### src/rtl/mem_port_arbiter.sv
// Two-port (fetch/data) arbiter in front of a single-port synchronous memory.
// DM has priority; IF wins after STARVE_MAX consecutive lost arbitrations.
module mem_port_arbiter #(
  parameter int unsigned STARVE_MAX = 4,
  parameter int unsigned CNT_W      = 16
) (
  input  logic             clk,
  input  logic             rst_n,
  input  logic             if_req,
  input  logic [31:0]      if_addr,
  output logic             if_ack,
  output logic [31:0]      if_rdata,
  input  logic             dm_req,
  input  logic             dm_we,
  input  logic [31:0]      dm_addr,
  input  logic [31:0]      dm_wdata,
  output logic             dm_ack,
  output logic [31:0]      dm_rdata,
  output logic             mem_en,
  output logic             mem_we,
  output logic [29:0]      mem_addr,
  output logic [31:0]      mem_wdata,
  input  logic [31:0]      mem_rdata,
  output logic             err_misalign,
  output logic [CNT_W-1:0] if_grants,
  output logic [CNT_W-1:0] dm_grants
);

  localparam int unsigned WAIT_W = (STARVE_MAX < 1) ? 1 : $clog2(STARVE_MAX + 1);

  typedef enum logic [1:0] {
    S_IDLE,
    S_ISSUE,
    S_RESP
  } state_t;

  typedef enum logic {
    OWN_IF,
    OWN_DM
  } owner_t;

  state_t            r_state;
  owner_t            r_owner;
  logic              r_if_ack;
  logic              r_dm_ack;
  logic              r_mem_en;
  logic              r_mem_we;
  logic [29:0]       r_mem_addr;
  logic [31:0]       r_mem_wdata;
  logic              r_err_misalign;
  logic [WAIT_W-1:0] r_if_wait;
  logic [CNT_W-1:0]  r_if_grants;
  logic [CNT_W-1:0]  r_dm_grants;

  logic              w_arb;
  logic              w_if_cand;
  logic              w_dm_cand;
  logic              w_if_starved;
  logic              w_grant_if;
  logic              w_grant_dm;
  logic [31:0]       w_gnt_addr;

  // The owner being answered in RESP is masked so a held request cannot re-win.
  always_comb begin
    w_arb        = (r_state == S_IDLE) || (r_state == S_RESP);
    w_if_cand    = if_req && !((r_state == S_RESP) && (r_owner == OWN_IF));
    w_dm_cand    = dm_req && !((r_state == S_RESP) && (r_owner == OWN_DM));
    w_if_starved = (r_if_wait >= WAIT_W'(STARVE_MAX));
    w_grant_if   = w_arb && w_if_cand && (!w_dm_cand || w_if_starved);
    w_grant_dm   = w_arb && w_dm_cand && !w_grant_if;
    w_gnt_addr   = w_grant_if ? if_addr : dm_addr;
  end

  always_ff @(posedge clk or negedge rst_n) begin
    if (!rst_n) begin
      r_state        <= S_IDLE;
      r_owner        <= OWN_IF;
      r_if_ack       <= 1'b0;
      r_dm_ack       <= 1'b0;
      r_mem_en       <= 1'b0;
      r_mem_we       <= 1'b0;
      r_mem_addr     <= '0;
      r_mem_wdata    <= '0;
      r_err_misalign <= 1'b0;
      r_if_wait      <= '0;
      r_if_grants    <= '0;
      r_dm_grants    <= '0;
    end else begin
      r_if_ack <= 1'b0;
      r_dm_ack <= 1'b0;
      r_mem_en <= 1'b0;
      r_mem_we <= 1'b0;

      case (r_state)
        S_IDLE, S_RESP: begin
          if (w_grant_if || w_grant_dm) begin
            r_state     <= S_ISSUE;
            r_owner     <= w_grant_dm ? OWN_DM : OWN_IF;
            r_mem_en    <= 1'b1;
            r_mem_we    <= w_grant_dm && dm_we;
            r_mem_addr  <= w_gnt_addr[31:2];
            r_mem_wdata <= dm_wdata;
            if (w_gnt_addr[1:0] != 2'b00) begin
              r_err_misalign <= 1'b1;
            end
          end else begin
            r_state <= S_IDLE;
          end
        end
        S_ISSUE: begin
          r_state <= S_RESP;
          if (r_owner == OWN_DM) begin
            r_dm_ack <= 1'b1;
          end else begin
            r_if_ack <= 1'b1;
          end
        end
        default: r_state <= S_IDLE;
      endcase

      if (w_grant_if) begin
        r_if_wait <= '0;
      end else if (w_grant_dm && if_req && !w_if_starved) begin
        r_if_wait <= r_if_wait + WAIT_W'(1);
      end

      if (w_grant_if && (r_if_grants != '1)) begin
        r_if_grants <= r_if_grants + CNT_W'(1);
      end
      if (w_grant_dm && (r_dm_grants != '1)) begin
        r_dm_grants <= r_dm_grants + CNT_W'(1);
      end
    end
  end

  assign if_ack       = r_if_ack;
  assign dm_ack       = r_dm_ack;
  assign if_rdata     = r_if_ack ? mem_rdata : '0;
  assign dm_rdata     = r_dm_ack ? mem_rdata : '0;
  assign mem_en       = r_mem_en;
  assign mem_we       = r_mem_we;
  assign mem_addr     = r_mem_addr;
  assign mem_wdata    = r_mem_wdata;
  assign err_misalign = r_err_misalign;
  assign if_grants    = r_if_grants;
  assign dm_grants    = r_dm_grants;

endmodule

### config.mk
export PLATFORM = ihp-sg13g2
export DESIGN_NAME = mem_port_arbiter
export DESIGN_NICKNAME = d
export VERILOG_FILES = /design/src/rtl/mem_port_arbiter.sv
export SDC_FILE = /design/constraint.sdc
export NUM_CORES = 1
export LEC_CHECK = 0
export ABC_AREA = 1
export BUFFER_PORTS_ARGS = -buffer_cell sg13g2_buf_2
export CAP_MARGIN = 20
export CORE_MARGIN = 22
export CORE_UTILIZATION = 30
export DETAILED_ROUTE_END_ITERATION = 6
export MAX_ROUTING_LAYER = Metal4
export RECOVER_POWER = 25
export SKIP_LAST_GASP = 1
export SLEW_MARGIN = 10
export SYNTH_ARGS = -nofsm -noshare
export SYNTH_HDL_FRONTEND = slang
export SYNTH_SLANG_ARGS = --single-unit
export TNS_END_PERCENT = 20
### constraint.sdc
create_clock -name clk -period 2.1 [get_ports clk]
set_input_delay 0.105 -clock clk [delete_from_list [all_inputs] [get_ports clk]]
set_output_delay 0.105 -clock clk [all_outputs]
set_load 0.01 [all_outputs]
==> results of run 1 <==
-- per-stage QoR --
stage,utilization,setup WS (ns),std cells,setup TNS (ns),hold slack (ns)
finish,0.4436,0.1217,1032,0,0.02258
global route,0.4436,-0.05624,1032,-0.2698,0.003986
detailed placement,0.3966,0.1388,962,0,0.2630
floorplan,-,0.3925,629,0,0.1951
CTS,0.4421,0.1066,1027,0,0.0003904
global placement,0.3964,0.2589,961,0,0.2598
-- synthesized netlist by cell type (all sizes together) --
master / number
nand2: 140
mux2: 32
o21ai: 8
nor2b: 39
nand3: 34
nand4: 4
dfrbpq: 104
xnor2: 8
a21oi: 67
xor2: 5
buf: 35
inv: 92
nor2: 46
a21o: 1
and2: 1
nor3: 12
nand3b: 1
-- state kept, by name, indices dropped and copies added (netlist names) --
name and count:
err_misalign 1, if_ack 1, mem_wdata 32, dm_ack 1, mem_we 1, r_state 2, r_if_wait 3, mem_addr 30
dm_grants 16, r_owner 1, if_grants 16
-- routing by layer --
layer,up-vias,share of wire,track usage
Metal5,-,0,-
Metal4,0,0.012,0
Metal3,60,0.52,0.1344
Metal2,2337,0.47,0.1563
Metal1,2838,-,-
-- logic make-up after synthesis --
kind of cell,Yosys count,synth area share
AND/OR/NAND/NOR,277,0.2380
multiplexers,32,0.06012
flip-flops,104,0.5275
AO/OA/AOI/OAI,76,0.07176
buffers and inverters,127,0.08304
XOR/XNOR,13,0.01954
-- power groups by stage --
| stage | Combinational [mW] | Clock (mW) | Sequential, mW |
|---|---|---|---|
| 6_report | 2.54 | 1.74 | 3.95 |
| 3_3_place_gp | 2.49 | 0 | 3.96 |
| 5_1_grt | 2.81 | 1.85 | 4.02 |
| 4_1_cts | 2.56 | 1.78 | 3.96 |
| 2_1_floorplan | 1.13 | 0 | 4.06 |
| 3_5_place_dp | 2.52 | 0 | 3.97 |
-- placed cells by master, fill, tap and decap left out, types with 5 or more instances in the layout --
cell                    n
sg13g2_nor2b_1         39
sg13g2_xor2_1           5
sg13g2_o21ai_1          8
sg13g2_xnor2_1          8
sg13g2_buf_16          16
sg13g2_nand3_1         34
sg13g2_inv_1          100
sg13g2_dlygate4sd3_1   41
sg13g2_dfrbpq_1       104
sg13g2_nor2_1          46
sg13g2_nand2_2         23
sg13g2_nor3_2           5
sg13g2_buf_2          300
sg13g2_mux2_1          32
sg13g2_buf_1           69
sg13g2_a21oi_1         67
sg13g2_nand2_1        117
sg13g2_nor3_1           7
-- worst max-delay path by stage --
stage	cells past startpoint	to	slack, ns
after floorplan	12	if_grants[9]	0.39
after global placement	12	dm_grants[11]	0.26
after detailed placement	12	dm_grants[9]	0.14
after CTS	12	dm_grants[9]	0.11
after global routing	12	dm_grants[10]	-0.06
final	12	dm_grants[10]	0.12
-- area by class of cell --
type / instances / share of cell area
sequential: 104 / 0.3611
timing repair buffer: 413 / 0.2802
multi-input combinational: 398 / 0.2671
clock buffer: 17 / 0.05311
inverter: 92 / 0.03549
clock inverter: 8 / 0.003086
-- worst register-to-register path: stages, from the launching register on --
cell             delay, ns
sg13g2_dfrbpq_1       0.23
sg13g2_nand2_1        0.13
sg13g2_nor3_2         0.18
sg13g2_nand4_1        0.20
sg13g2_nor3_1         0.17
sg13g2_nand4_1        0.23
sg13g2_nor3_2         0.16
sg13g2_nand3_1        0.14
sg13g2_buf_1          0.15
sg13g2_buf_1          0.15
sg13g2_nand2_1        0.06
sg13g2_nand2_1        0.05
sg13g2_nand2_1        0.03
-- timing repair --
action / CTS / global route
hold buffers: 40 / 1
endpoints found under the setup margin: 0 / 19
gates resized for setup: 0 / 1
hold endpoints to repair: 40 / 1
setup buffers: 0 / 4
==> results.tsv, run 1 <==
metric	value	unit
nets	1159	
tritoncts	built	
antenna_violations_before_repair	0	
drt_pre_antenna_iters	4	
postSynthCellCount	629	
grt_overall_usage	0.1002	
num_tap_cells	0	
failed_checks	fanout limit	
synth_seq_cells	104	
timing.critical_path.slowest_cell_delay	0.23	ns
vias	5235	
routed_via_density	5.073	
timing.critical_path.slowest_stage_cell	sg13g2_dfrbpq_1	
timing.final.crit_share	0.9421	
drt.antenna.violating_nets	0	
timing_worst_setup_path_type	reg2reg	
worstReg2RegStart	dm_grants[0]	
power_density	583.4	mW/mm²
layout-drive-gt1-share	0.3372	
clk_root_buffer_cell	sg13g2_buf_8	
synth.yosys.warnings	1	
clkPwrFrac	0.211	
holdCritStartpoint	dm_addr[22]	
first_global_vias	5508	
die_x	223.4	µm
seq_area_frac_synth	0.5275	
start_util	0.3036	
achievable-frequency	0.5055	GHz
min_path_cells	3	
placement.cell_area	0.01262	mm²
final-seq-area	0.005095	mm²
max_cap_viol_count	0	
vdd_drop_max	5.508	mV
die-height	223.4	µm
worst_path_max_fanout	8	
worst-path-buf-inv	2	
maximum_number_of_pins_on_one_net_before_global_route_repair	17	
run_status	complete, but fails checks	
drv_slew	0	
tritoncts.num_buffers	17	
tightestPinTransition	0.2661	ns
total_switching_power	2.188	mW
timing.critical_path.max_delay_family	simple AND/OR/NAND/NOR gates	
launching_element_type_of_the_critical_path	register	
design.die.area	0.04992	mm²
io_buffer_count	295	
dominant_cells_by_area_after_synthesis	sg13g2_dfrbpq_1 (53%), sg13g2_nand2_1 (8.8%), sg13g2_a21oi_1 (6.3%)	
reg_clk_slew_reported_paths	0.03	ns
hold_path_end	mem_addr[20]	
critical-path-top-cell-by-count	sg13g2_nand2_1	
multiInputGateArea	0.003769	mm²
routed_wirelength	27370	µm
reg2reg_setup_slack	0.12	ns
detail_route.wl_per_cell	26.52	µm
globalRoute.totalOverflow	0	
switching_share	0.2658	
clock_path_buffers	2	
final-setup-viol-count	0	
synth_area	0.009658	mm²
timing.slew.headroom	0.8939	
yosysUniqueCellTypes	22	
detail_route.drc_violations	0	
cp-end-kind	register	
final_cell_area	0.01411	mm²
first_pass_grt_wire_length	40570	µm
worstSkewPairLatency	0.30	ns
leakage_power	1206	nW
yosysTopAreaCell	sg13g2_dfrbpq_1	
worst_ep_arrival_time	2.16	ns
h-tree-depth	4	
clock_sinks	104	
pins_over_their_fanout_limit	1	
diodes	0	
wirelength_metal2	12910	µm
drt_first_iter_violations	262	
std_cell_rows	47	
area_growth	46.10	%
hold_violations	0	
n_fill_cell	1936	
power.share.sequential	0.480	
synth_fp_nets	762	
route.metal3.wl	14140	µm
crit_path_start	dm_grants[0]	
globalplace.congestion	0.8192	
critical_path_required	2.28	ns
endpoint_of_the_worst_slack_reg_to_reg_timing_path	dm_grants[10]	
fin_worst_skew	0.004901	ns
internal_power	6.043	mW
syn-mean-instance-area	15.35	µm²
worst_r2r_path_depth	12	
rsz_0062_raised_after_global_routing	true	
cp_cell_sequence	nand2_1, nor3_2, nand4_1, nor3_1, nand4_1, nor3_2, nand3_1, buf_1, buf_1, nand2_1, nand2_1, nand2_1	
power.combinational.fraction	0.308	
core	0.03181	mm²
min_period	1.978	ns
wl_metal4	320	µm
synth_top_cell_area_share	0.5275	
report.power.total	8.232	mW
top_level_ports	296	
dp_hpwl	22070	µm
timing.hold.worst.class	in2reg	
(Power assumes the default switching activity.)
==> run 2, diff against run 1 <==
Settings changed: CORE_MARGIN 22 to unset, HOLD_SLACK_MARGIN set to 0.03, SLEW_MARGIN 10 to 20.
==> run 2 against run 1 <==
The flow still finishes with violations (fanout limit). Non-clock buffer count rose by 8. Routed wire length fell by 5.2%. Final area rose by 1.5%. Critical endpoint is now dm_grants[11].
==> results.tsv, run 2 (synthesis gave the netlist of run 1 again) <==
metric	value	unit	change
run_status	complete, but fails checks		
failed_checks	fanout limit		
dp_cell_count	956		-0.62%
detail_route.drc_violations	0		unchanged
worstReg2RegStart	dm_grants[0]		
most-common-layout-cells	sg13g2_buf_2 (300), sg13g2_nand2_1 (117), sg13g2_dfrbpq_1 (104), sg13g2_inv_1 (100), sg13g2_a21oi_1 (67)		
area_growth	48.22	%	
critical_path_required	2.28	ns	about the same
grt_util_metal3	0.1289		-0.005569
nets	1167		+0.69%
min_period	1.856	ns	-0.1226 ns
hold_violations	0		unchanged
achievable-frequency	0.5389	GHz	+6.6%
fin_worst_skew	0.002386	ns	-0.002515 ns
h-tree-depth	4		unchanged
globalplace.congestion	0.7586		-7.4%
endpoint_of_the_worst_slack_reg_to_reg_timing_path	dm_grants[11]		
clock_path_buffers	2		unchanged
maximum_number_of_pins_on_one_net_before_global_route_repair	17		unchanged
timing_worst_setup_path_type	reg2reg		
use_metal2	0.1638		+0.007585
vdd_drop_max	11.47	mV	+110%
die_x	214.4	µm	-4.0%
hold_ws	0.04842	ns	+0.02584 ns
drt_first_iter_violations	196		-25%
worstSkewPairLatency	0.30	ns	about the same
worst_path_max_fanout	8		unchanged
grt_util_metal4	0.001731		+0.001731
hold_path_end	mem_addr[17]		
grt_overall_usage	0.1007		+0.0004833
start_util	0.3036		unchanged
top_level_ports	296		unchanged
detail_route.wl_per_cell	24.94	µm	-6.0%
drt.antenna.violating_nets	0		unchanged
num_tap_cells	0		unchanged
design.die.area	0.04598	mm²	-7.9%
max_cap_viol_count	0		unchanged
final-setup-viol-count	0		unchanged
pins_over_their_fanout_limit	1		unchanged
timing.slew.headroom	0.8946		about the same
layout_commonest_cell	sg13g2_buf_2		
worst_r2r_path_depth	13		+1
final_cells	1040		+0.78%
timing.hold.worst.class	in2reg		
grt-busiest-layer	Metal2		
drv_slew	0		unchanged
vias	5232		-0.057%
io_buffer_count	295		unchanged
worst_ep_arrival_time	2.04	ns	-0.12 ns
reg2reg_setup_slack	0.24	ns	+0.12 ns
diodes	0		unchanged
std_cell_rows	47		unchanged
cp-end-kind	register		
drt_pre_antenna_iters	4		unchanged
layout-drive-gt1-share	0.3337		-0.003555
first_global_vias	5575		+1.2%
min_path_cells	3		unchanged
first_pass_grt_wire_length	38000	µm	-6.3%
reg_clk_slew_reported_paths	0.03	ns	about the same
clk_root_buffer_cell	sg13g2_buf_8		
tritoncts.num_buffers	17		unchanged
antenna_violations_before_repair	0		unchanged
leakage_power	1203	nW	-0.24%
launching_element_type_of_the_critical_path	register		
clock_sinks	104		unchanged
dp_hpwl	20300	µm	-8.0%
routed_via_density	5.031		-0.83%
power_density	571.0	mW/mm²	-2.1%
tritoncts	built		
tightestPinTransition	0.2644	ns	-0.001719 ns
timing.final.crit_share	0.8837		-0.05837
routed_wirelength	25940	µm	-5.2%
core	0.03181	mm²	unchanged
globalRoute.totalOverflow	0		unchanged
die-height	214.4	µm	-4.0%
holdCritStartpoint	dm_addr[19]		
largest_register_ffs	32		unchanged
run 2: cell types whose count changed in the layout (fill, tap and decap cells not counted), sizes merged:
cell / change
buf: -9
dlygate4sd3: +17
run 2: worst max-delay path by stage:
stage / start / to / slack [ns] / cells past startpoint
after floorplan: if_grants[0] / if_grants[9] / 0.39 / 12
after global placement: dm_grants[0] / dm_grants[10] / 0.32 / 12
after detailed placement: dm_grants[0] / dm_grants[11] / 0.21 / 12
after CTS: dm_grants[0] / dm_grants[11] / 0.19 / 12
after global routing: dm_grants[0] / dm_grants[11] / -0.01 / 13
final: dm_grants[0] / dm_grants[11] / 0.24 / 13
run 2: what timing repair did:
action                                 4_1_cts  5_1_grt
endpoints found under the hold margin       58        0
setup endpoints to repair                    0       12
hold buffers                                58        0
setup buffers                                0        1
gates resized for setup                      0        1
run 2: area by class of cell:
cell class	count	area, µm²
Clock buffer	17	749.3
Clock inverter	8	43.55
Fill cell	1885	17490
Inverter	92	500.8
Multi-Input combinational cell	398	3769
Sequential cell	104	5095
Timing Repair Buffer	421	4159
run 2: critical path, stage by stage, from the launching register on:
cell and delay, ns:
sg13g2_dfrbpq_1 0.22, sg13g2_nand2_1 0.13, sg13g2_nor3_2 0.11, sg13g2_nand4_1 0.18, sg13g2_nor3_1 0.17, sg13g2_nand4_1 0.13
sg13g2_buf_2 0.11, sg13g2_nor3_2 0.11, sg13g2_nand3_1 0.15, sg13g2_buf_1 0.14, sg13g2_buf_1 0.14, sg13g2_nand2_1 0.06
sg13g2_nand2_1 0.05, sg13g2_nand2_1 0.03
run 2: metrics by stage:
stage / power, mW / setup WS (ns) / area, µm² / utilization / setup TNS, ns
3_5_place_dp: 6.416 / 0.2052 / 12560 / 0.3950 / 0
6_report: 8.174 / 0.2442 / 14320 / 0.4501 / 0
2_1_floorplan: 5.192 / 0.3925 / 9658 / - / 0
4_1_cts: 8.238 / 0.1866 / 14300 / 0.4497 / 0
3_3_place_gp: 6.390 / 0.3194 / 12560 / 0.3950 / 0
5_1_grt: 8.583 / -0.01308 / 14320 / 0.4501 / -0.02842
run 2: per-layer routing:
metal / wire length, µm / vias up / part of all wire
Metal3: 13030 / 57 / 0.50
Metal2: 12570 / 2319 / 0.48
Metal1: - / 2856 / -
Metal5: 0 / - / 0
Metal4: 347 / 0 / 0.013
run 2: power by group:
group          internal, mW  switching [mW]
combinational          1.20            1.29
sequential             3.67           0.277
clock                  1.15           0.570
==> run 3, diff against run 2 <==
==> constraint.sdc (replaced) <==
create_clock -name clk -period 2.1 [get_ports clk]
set_input_delay 0.315 -clock clk [delete_from_list [all_inputs] [get_ports clk]]
set_output_delay 0.315 -clock clk [all_outputs]
set_load 0.01 [all_outputs]
==> run 3 against run 2 <==
The run still ends with fanout limit unresolved. Final area shrank 6.1%. Sequential power is essentially flat. Clock skew grew 0.0011 ns. Final cell count shrank 5.5%. Fmax grew 1.2%. Critical path type unchanged. Largest cell class unchanged. Largest power group unchanged. Highest routed layer unchanged.
==> results.tsv, run 3 (synthesis gave the netlist of run 1 again) <==
metric	value	unit	change
reg2reg_setup_slack	0.27	ns	+0.02 ns
postLayoutCoreUtil	0.4226		-0.02744
switching_share	0.2628		+0.0008273
layout_commonest_cell	sg13g2_buf_2		
timing.slew.headroom	0.8414		-0.05317
worst_ep_arrival_time	2.02	ns	-0.02 ns
drv_slew	0		unchanged
timing.critical_path.slowest_cell_delay	0.24	ns	+0.02 ns
area_growth	39.19	%	
rsz_0062_raised_after_global_routing	false		
tightestPinTransition	0.3977	ns	+0.1333 ns
vdd_drop_max	5.968	mV	-48%
largest_register_ffs	32		unchanged
timing.final.ws_setup	0.2667	ns	+0.02249 ns
power.combinational.fraction	0.307		about the same
maximum_number_of_pins_on_one_net_before_global_route_repair	17		unchanged
timing_worst_setup_path_type	reg2reg		
grt_overall_usage	0.09828		-0.002438
worst_path_max_fanout	6		-2
achievable-frequency	0.5455	GHz	+1.2%
power_density	609.4	mW/mm²	+6.7%
globalRoute.totalOverflow	0		unchanged
design.die.area	0.04598	mm²	unchanged
drt_pre_antenna_iters	4		unchanged
clock_sinks	104		unchanged
globalplace.congestion	0.7616		+0.40%
min_period	1.833	ns	-0.02249 ns
crit_path_start	if_grants[0]		
most-common-layout-cells	sg13g2_buf_2 (301), sg13g2_nand2_1 (117), sg13g2_dfrbpq_1 (104), sg13g2_inv_1 (100), sg13g2_a21oi_1 (67)		
nets	1110		-4.9%
start_util	0.3036		unchanged
multiInputGateArea	0.003769	mm²	unchanged
std_cell_rows	47		unchanged
run_status	complete, but fails checks		
endpoint_of_the_worst_slack_reg_to_reg_timing_path	if_grants[9]		
fin_worst_skew	0.003482	ns	+0.001096 ns
cp_cell_sequence	nand2_2, nor3_2, nand4_1, nor3_2, nand4_1, nor3_2, nand3_1, buf_1, buf_1, nand3_1, nand2_2		
die_x	214.4	µm	unchanged
internal_power	6.038	mW	+0.11%
core	0.03181	mm²	unchanged
hold_violations	0		unchanged
routed_wirelength	24830	µm	-4.3%
critical-path-top-cell-by-count	sg13g2_nor3_2		
drt_first_iter_violations	187		-4.6%
vias	4973		-5.0%
cp-end-kind	register		
leakage_power	1235	nW	+2.6%
diodes	0		unchanged
layout-drive-gt1-share	0.3581		+0.02443
routed_via_density	5.059		+0.56%
hold_path_end	mem_we		
die-height	214.4	µm	unchanged
first_global_vias	5378		-3.5%
power.share.sequential	0.481		-0.002
detail_route.wl_per_cell	25.26	µm	+1.3%
final-setup-viol-count	0		unchanged
tritoncts.num_buffers	17		unchanged
final_cell_area	0.01344	mm²	-6.1%
antenna_violations_before_repair	0		unchanged
fin_setup_tns	0	ns	unchanged
total_switching_power	2.153	mW	+0.54%
pre_cts_ws	0.2503	ns	+0.04507 ns
clkPwrFrac	0.212		about the same
detail_route.drc_violations	0		unchanged
worstSkewPairLatency	0.30	ns	about the same
worst_r2r_path_depth	11		-2
drt.antenna.violating_nets	0		unchanged
pins_over_their_fanout_limit	1		unchanged
failed_checks	fanout limit		
critical_path_required	2.28	ns	about the same
min_path_cells	2		-1
max_cap_viol_count	0		unchanged
timing.critical_path.slowest_stage_cell	sg13g2_dfrbpq_1		
holdCritStartpoint	dm_we		
h-tree-depth	4		unchanged
top_level_ports	296		unchanged
io_buffer_count	295		unchanged
dp_hpwl	20750	µm	+2.2%
timing.hold.worst.class	in2reg		
worstReg2RegStart	if_grants[0]		
placement.cell_area	0.01264	mm²	+0.62%
clock_path_buffers	2		unchanged
clk_root_buffer_cell	sg13g2_buf_8		
tritoncts	built		
launching_element_type_of_the_critical_path	register		
first_pass_grt_wire_length	37260	µm	-1.9%
num_tap_cells	0		unchanged
n_fill_cell	1971		+4.6%
timing.final.crit_share	0.8730		-0.01071
final-seq-area	0.005095	mm²	unchanged
report.power.total	8.192	mW	+0.22%
reg_clk_slew_reported_paths	0.03	ns	about the same
## run 3: cell count changes in the layout (fill, tap and decap cells not counted), sizes merged
cell         previous run  this run
buf                   380       381
dlygate4sd3            58         0
## run 3: through the flow
step | instances | hold WS (ns)
finish | 983 | 0.1760
global route | 983 | 0.1510
CTS | 982 | 0.1515
detailed placement | 957 | 0.2626
global placement | 956 | 0.2531
floorplan | 629 | 0.2494
## run 3: repair_timing
item	CTS	global route
hold endpoints to repair	0	0
endpoints found under the setup margin	0	7
hold buffers	0	0
setup buffers	0	1
gates resized for setup	0	1
## run 3: how the worst max path moves through the flow
stage	end	slack (ns)	cells after the start
final	if_grants[9]	0.27	11
after global routing	dm_grants[9]	0.04	12
after CTS	dm_grants[9]	0.23	12
after detailed placement	dm_grants[9]	0.25	12
after global placement	mem_wdata[19]	0.32	8
after floorplan	if_grants[9]	0.39	12
## run 3: area by class of cell
cell class | instances | area share
inverters | 92 | 0.03725
repair buffers | 364 | 0.2444
clock inverters | 8 | 0.003239
flip-flops and latches | 104 | 0.3790
clock buffers | 17 | 0.05574
multi-input cells | 398 | 0.2803
## run 3: critical path: cells and delay by family, from the launching register on
kind	cells	cell delay, ns
DFF	1	0.24
and+or+nand+nor	9	1.20
buffers and inverters	2	0.28
## run 3: per-layer routing
metal / wire length, µm / vias to the layer above / GRT usage
Metal3: 12930 / 18 / 0.1287
Metal4: 88 / 0 / 0
Metal2: 11810 / 2210 / 0.1579
Metal1: - / 2745 / -
Metal5: 0 / - / -
## run 3: power by group through the flow
| stage | registers (mW) | logic (mW) | clock network [mW] |
|---|---|---|---|
| final | 3.94 | 2.52 | 1.73 |
| after detailed placement | 3.96 | 2.56 | 0 |
| after global routing | 4.01 | 2.78 | 1.84 |
| after floorplan | 4.06 | 1.13 | 0 |
| after global placement | 3.96 | 2.52 | 0 |
| after CTS | 3.96 | 2.55 | 1.78 |
